===== src/rtl/mac_acc.sv =====
// rtl/mac_acc.sv - multiply-accumulate summing N_TERMS products per result
//
// Purpose:
//   Accepts unsigned 8-bit products from an upstream 4x4 multiplier and sums
//   N_TERMS of them. The completed sum is presented with a valid/ready
//   handshake. While a result is being presented, no new products are taken.
//
// Ports:
//   clk        clock; all state changes on the rising edge
//   rst        synchronous active-high reset (highest priority)
//   clr        synchronous abort; discards the partial or pending sum
//   p[7:0]     unsigned product
//   in_valid   p is valid this cycle
//   in_ready   block can accept p this cycle (depends on state only)
//   sum        completed sum; qualified only by out_valid
//   out_valid  sum is valid
//   out_ready  downstream accepts sum this cycle
//   cnt[3:0]   number of products accepted into the current sum
//
// Parameters:
//   N_TERMS    products per result, 1..16
//   ACC_W      accumulator / result width, 12 or more

module mac_acc #(
  parameter int N_TERMS = 4,
  parameter int ACC_W   = 12
) (
  input  logic             clk,
  input  logic             rst,
  input  logic             clr,
  input  logic [7:0]       p,
  input  logic             in_valid,
  output logic             in_ready,
  output logic [ACC_W-1:0] sum,
  output logic             out_valid,
  input  logic             out_ready,
  output logic [3:0]       cnt
);

  typedef enum logic {
    ST_ACC  = 1'b0,
    ST_HOLD = 1'b1
  } state_t;

  // Count value held just before the final product is accepted. cnt is only
  // four bits wide, so with N_TERMS=16 it reads 0 while the result is held.
  localparam logic [3:0] LAST_CNT = 4'(N_TERMS - 1);

  state_t           state, state_n;
  logic [ACC_W-1:0] acc, acc_n;
  logic [ACC_W-1:0] sum_n;
  logic [3:0]       cnt_n;
  logic [ACC_W-1:0] p_ext;
  logic [ACC_W-1:0] acc_plus_p;

  assign p_ext      = {{(ACC_W-8){1'b0}}, p};
  assign acc_plus_p = acc + p_ext;

  // Handshake outputs come straight from the state register so that there is
  // no combinational path from in_valid or out_ready.
  assign in_ready  = (state == ST_ACC);
  assign out_valid = (state == ST_HOLD);

  always_ff @(posedge clk) begin
    if (rst) begin
      state <= ST_ACC;
      acc   <= '0;
      cnt   <= '0;
      sum   <= '0;
    end else begin
      state <= state_n;
      acc   <= acc_n;
      cnt   <= cnt_n;
      sum   <= sum_n;
    end
  end

  always_comb begin
    state_n = state;
    acc_n   = acc;
    cnt_n   = cnt;
    sum_n   = sum;

    if (clr) begin
      // Abort wins over any accept or output handshake; sum keeps its old
      // value because out_valid alone qualifies it.
      state_n = ST_ACC;
      acc_n   = '0;
      cnt_n   = '0;
    end else begin
      unique case (state)
        ST_ACC: begin
          if (in_valid) begin
            acc_n = acc_plus_p;
            cnt_n = cnt + 4'd1;
            if (cnt == LAST_CNT) begin
              sum_n   = acc_plus_p;
              state_n = ST_HOLD;
            end
          end
        end
        ST_HOLD: begin
          if (out_ready) begin
            state_n = ST_ACC;
            acc_n   = '0;
            cnt_n   = '0;
          end
        end
        default: begin
          state_n = ST_ACC;
        end
      endcase
    end
  end

endmodule


===== config.mk =====
export PLATFORM = asap7
export DESIGN_NAME = mac_acc
export DESIGN_NICKNAME = d
export VERILOG_FILES = /design/src/rtl/mac_acc.sv
export SDC_FILE = /design/constraint.sdc
export NUM_CORES = 1
export LEC_CHECK = 0
export ABC_AREA = 1
export ABC_CLOCK_PERIOD_IN_PS = 280
export BUFFER_PORTS_ARGS = -buffer_cell BUFx2_ASAP7_75t_R
export CORE_ASPECT_RATIO = 0.9
export CORE_MARGIN = 1
export CORE_UTILIZATION = 40
export CORNER = BC
export CTS_CLUSTER_SIZE = 12
export DETAILED_ROUTE_END_ITERATION = 8
export SYNTH_ARGS = -nofsm -noshare
export SYNTH_HDL_FRONTEND = slang
export SYNTH_SLANG_ARGS = --single-unit

===== constraint.sdc =====
# times in ps, capacitances in fF
create_clock -name clk -period 280 [get_ports clk]
set_clock_uncertainty 5 [all_clocks]
set_input_delay 14 -clock clk [delete_from_list [all_inputs] [get_ports clk]]
set_output_delay 14 -clock clk [all_outputs]
set_load 1 [all_outputs]

==> report_table.html <==
<table>
<tr><th>Metric</th><th>Value</th></tr>
<tr><th colspan="2">Final layout</th></tr>
<tr><td>Area growth from synthesis to layout</td><td>15.1%</td></tr>
<tr><td>Fin util</td><td>0.472</td></tr>
<tr><td>Number of filler cells placed in the layout</td><td>391</td></tr>
<tr><td>Area occupied by multi-input gates</td><td>17.2 um^2</td></tr>
<tr><td>Net total in the final layout</td><td>295</td></tr>
<tr><td>Antenna cell count</td><td>0</td></tr>
<tr><td>Layout cell share with drive strength beyond 1</td><td>0.305</td></tr>
<tr><td>Sequential cell area</td><td>8.46 um^2</td></tr>
<tr><td>Commonest non-fill, non-tap cells in the layout</td><td>INVx1_ASAP7_75t_R (53), BUFx2_ASAP7_75t_R (38), DFFHQNx1_ASAP7_75t_R (29)</td></tr>
<tr><td>Most common library cell in the layout ignoring fill and taps</td><td>INVx1_ASAP7_75t_R</td></tr>
<tr><th colspan="2">Critical path</th></tr>
<tr><td>Maximum fanout along the worst path</td><td>4</td></tr>
<tr><td>Critical path class</td><td>flip-flop to flip-flop</td></tr>
<tr><td>Data arrival, critical path</td><td>248 ps</td></tr>
<tr><td>Critical path data required time</td><td>299 ps</td></tr>
<tr><td>Critical path startpoint category</td><td>flip-flop</td></tr>
<tr><td>Crit. End Element</td><td>flip-flop</td></tr>
<tr><th colspan="2">Clocking</th></tr>
<tr><td>Buffer levels on the longest clock path</td><td>2</td></tr>
<tr><td>Clock input transition at the sequential cells of the worst setup and hold paths</td><td>22 ps</td></tr>
<tr><td>Number of sinks handled by clock tree synthesis</td><td>29</td></tr>
<tr><td>CTS tree</td><td>built</td></tr>
<tr><td>Post-CTS Setup Bufs</td><td>0</td></tr>
<tr><td>Source-to-sink clock delay at the later pin of the worst-skew pair</td><td>37 ps</td></tr>
<tr><td>Clock tree root buffer cell</td><td>BUFx2_ASAP7_75t_R</td></tr>
<tr><td>H-tree depth</td><td>2</td></tr>
<tr><td>Number of buffers created by CTS</td><td>5</td></tr>
<tr><th colspan="2">STA</th></tr>
<tr><td>Peak clock frequency supported by timing</td><td>4360 MHz</td></tr>
<tr><td>Worst-case headroom to the max-slew limit</td><td>0.740</td></tr>
<tr><td>Actual transition at the worst max-transition pin</td><td>83.3 ps</td></tr>
<tr><td>Final setup TNS</td><td>0 ps</td></tr>
<tr><td>Unrepaired setup endpoints after global routing</td><td>false</td></tr>
<tr><td>Hold Vio Cnt, Final</td><td>0</td></tr>
<tr><td>Number of pins with negative max-slew slack in the final report</td><td>0</td></tr>
<tr><td>Final worst path period need</td><td>229 ps</td></tr>
<tr><td>Number of setup violations in the final report</td><td>0</td></tr>
<tr><td>Final critical-path share of the clock period</td><td>0.819</td></tr>
<tr><th colspan="2">Placement</th></tr>
<tr><td>RePlAce Congestion</td><td>0.531</td></tr>
<tr><td>Buffers added on ports</td><td>30</td></tr>
<tr><td>Placed wire-length estimate after detailed placement</td><td>403 um</td></tr>
<tr><th colspan="2">Global routing</th></tr>
<tr><td>GRT Residual Overflow</td><td>0</td></tr>
<tr><td>Wire length of the first global-routing pass</td><td>855 um</td></tr>
<tr><td>Global Route Usage Sum</td><td>0.0609</td></tr>
<tr><td>Via count of the first global-routing pass</td><td>1928</td></tr>
<tr><td>Pin count of the biggest net entering global routing</td><td>16</td></tr>
<tr><th colspan="2">Power</th></tr>
<tr><td>Static Leakage</td><td>21.0 nW</td></tr>
<tr><td>Maximum resistive drop on vdd</td><td>2350 uV</td></tr>
<tr><td>Power density relative to cell area</td><td>9740 nW/um^2</td></tr>
<tr><td>Clock network fraction of design power</td><td>0.301</td></tr>
<tr><td>Fraction of power spent switching nets</td><td>0.303</td></tr>
<tr><td>Share of total power in sequential cells</td><td>0.505</td></tr>
<tr><td>Combinational share of power</td><td>0.193</td></tr>
<tr><td>Internal Pwr Total</td><td>0.222 mW</td></tr>
<tr><td>Net load switching power</td><td>0.0968 mW</td></tr>
<tr><th colspan="2">Yosys</th></tr>
<tr><td>Post-Synthesis Mean Instance Area</td><td>0.116 um^2</td></tr>
<tr><td>Post-synthesis async set-or-reset flop share</td><td>0</td></tr>
<tr><td>Cell area after synthesis</td><td>28.5 um^2</td></tr>
<tr><td>Sequential fraction of the synthesis area</td><td>0.297</td></tr>
<tr><td>Top cells by area, synth</td><td>DFFHQNx1_ASAP7_75t_R (30%), NAND2x1_ASAP7_75t_R (8.3%), AOI21x1_ASAP7_75t_R (8.2%)</td></tr>
<tr><td>Post-synth cell types</td><td>30</td></tr>
<tr><td>Mapped Cells</td><td>245</td></tr>
<tr><td>Total of warnings raised by yosys</td><td>1</td></tr>
<tr><td>Flip-flop cell with the highest count after synthesis</td><td>DFFHQNx1_ASAP7_75t_R</td></tr>
<tr><td>Cell taking the most area after synthesis</td><td>DFFHQNx1_ASAP7_75t_R</td></tr>
<tr><td>Number of register bits inferred by synthesis</td><td>29</td></tr>
<tr><td>Fraction of synthesized cell area taken by the top area cell type</td><td>0.297</td></tr>
<tr><td>Synthesized net count</td><td>259</td></tr>
<tr><th colspan="2">Detailed routing</th></tr>
<tr><td>DRC violation count after routing</td><td>0</td></tr>
<tr><td>Uppermost routed layer</td><td>M5</td></tr>
<tr><td>Vias per Instance</td><td>5.75</td></tr>
<tr><td>WL final</td><td>490 um</td></tr>
<tr><td>Via count</td><td>1954</td></tr>
<tr><td>Post-route ant nets</td><td>0</td></tr>
<tr><td>Length of routed wiring on M2</td><td>231 um</td></tr>
<tr><td>Final routed wire length divided by cell count</td><td>1.44 um</td></tr>
<tr><td>Pre-antenna DRT Iters</td><td>3</td></tr>
<tr><td>Number of DRC markers in iteration 0</td><td>56</td></tr>
<tr><td>Routed wire length on M3</td><td>205 um</td></tr>
<tr><td>Routed wire length on M4</td><td>38 um</td></tr>
<tr><th colspan="2">Floorplan</th></tr>
<tr><td>Die Span X</td><td>10.9 um</td></tr>
<tr><td>Chip height</td><td>10.0 um</td></tr>
<tr><td>Site row count</td><td>29</td></tr>
<tr><td>Area of the die</td><td>109 um^2</td></tr>
<tr><td>Count of boundary I/O pins</td><td>31</td></tr>
<tr><td>Starting density of the core</td><td>0.411</td></tr>
<tr><td>Core area</td><td>69.3 um^2</td></tr>
<tr><th colspan="2">Flow run</th></tr>
<tr><td>Max-Cap Viols</td><td>0</td></tr>
<tr><th colspan="2">Worst hold path</th></tr>
<tr><td>Worst hold path class</td><td>input pin to flip-flop</td></tr>
<tr><th colspan="2">Outcome</th></tr>
<tr><td>Outcome</td><td>finished clean</td></tr>
</table>
## cells in the mapped netlist, types with 2 or more instances
cell type,number
AND2x2_ASAP7_75t_R,7
AND2x4_ASAP7_75t_R,3
AND3x1_ASAP7_75t_R,3
AO21x1_ASAP7_75t_R,5
AO22x1_ASAP7_75t_R,5
AOI21x1_ASAP7_75t_R,20
AOI22x1_ASAP7_75t_R,2
BUFx6f_ASAP7_75t_R,2
DFFHQNx1_ASAP7_75t_R,29
INVx1_ASAP7_75t_R,53
INVx2_ASAP7_75t_R,2
NAND2x1_ASAP7_75t_R,27
NAND3x1_ASAP7_75t_R,5
NOR2x1_ASAP7_75t_R,24
OA21x2_ASAP7_75t_R,18
OAI21x1_ASAP7_75t_R,16
OR2x2_ASAP7_75t_R,3
XNOR2x2_ASAP7_75t_R,6
XOR2x2_ASAP7_75t_R,4
## kinds of logic after synthesis
family	share of synthesized area
adder cells (fa/ha/maj)	0.0118
XOR/XNOR	0.0625
buffers and inverters	0.0983
AND/OR/NAND/NOR	0.257
flip-flops	0.297
AO/OA/AOI/OAI	0.274
## state kept, by name, summed over array words and instances, names as in the netlist
register and count:
sum 12, acc 12, out_valid 1, cnt 4
## layout make-up
cell class              count  share of cell area
well taps                  58              0.0516
clock buffers               7              0.0169
inverters                  55              0.0743
flip-flops and latches     29               0.258
clock inverters             1             0.00223
multi-input cells         158               0.526
repair buffers             32              0.0712
## metal layers
metal / up-vias / global-route usage
M1: 841 / -
M2: 1014 / 0.149
M3: 80 / 0.106
M4: 19 / 0.0230
M5: 0 / 0.0192
M6: 0 / 0
M7: - / 0
## path summary, 6_finish.rpt
path	start	to	slack, ps	depth (start not counted)
min	out_ready	out_valid	4	4
max reg2reg	acc[1]	acc[9]	51	10
min reg2reg	sum[6]	sum[6]	41	2
max	acc[1]	acc[9]	51	10
## through the flow
step | cells | total power, mW | setup WS [ps] | hold slack (ps) | area [um^2]
floorplan | 245 | 0.218 | 62.0 | 13.8 | 28.5
finish | 340 | 0.319 | 50.7 | 3.52 | 32.8
detailed placement | 330 | 0.229 | 52.6 | 33.2 | 32.0
global route | 340 | 0.330 | 40.7 | 1.52 | 32.8
global placement | 330 | 0.229 | 53.9 | 33.8 | 32.0
CTS | 340 | 0.322 | 50.9 | 2.69 | 32.8
## power groups by stage
stage               Combinational, mW  Sequential [mW]  Clock, mW
floorplan                      0.0502            0.167          0
global placement               0.0614            0.168          0
detailed placement             0.0614            0.168          0
CTS                            0.0621            0.161     0.0983
global route                   0.0649            0.162      0.104
finish                         0.0617            0.161     0.0962
## worst max-delay path: stages, from the launching register on
cell and delay [ps]:
DFFHQNx1_ASAP7_75t_R 53, INVx1_ASAP7_75t_R 21, FAx1_ASAP7_75t_R 28, INVx1_ASAP7_75t_R 12, NAND3x1_ASAP7_75t_R 19, NOR2x1_ASAP7_75t_R 19, NOR2x1_ASAP7_75t_R 12, OAI21x1_ASAP7_75t_R 11
NAND2x1_ASAP7_75t_R 15, NAND3x1_ASAP7_75t_R 10, AOI21x1_ASAP7_75t_R 10
## timing repair
action                                 CTS  global route
setup endpoints to repair                0             0
gates resized for setup                  0             0
endpoints found under the hold margin    5             0
hold buffers                             2             0
No activity file was read; power rests on OpenSTA's default activity.
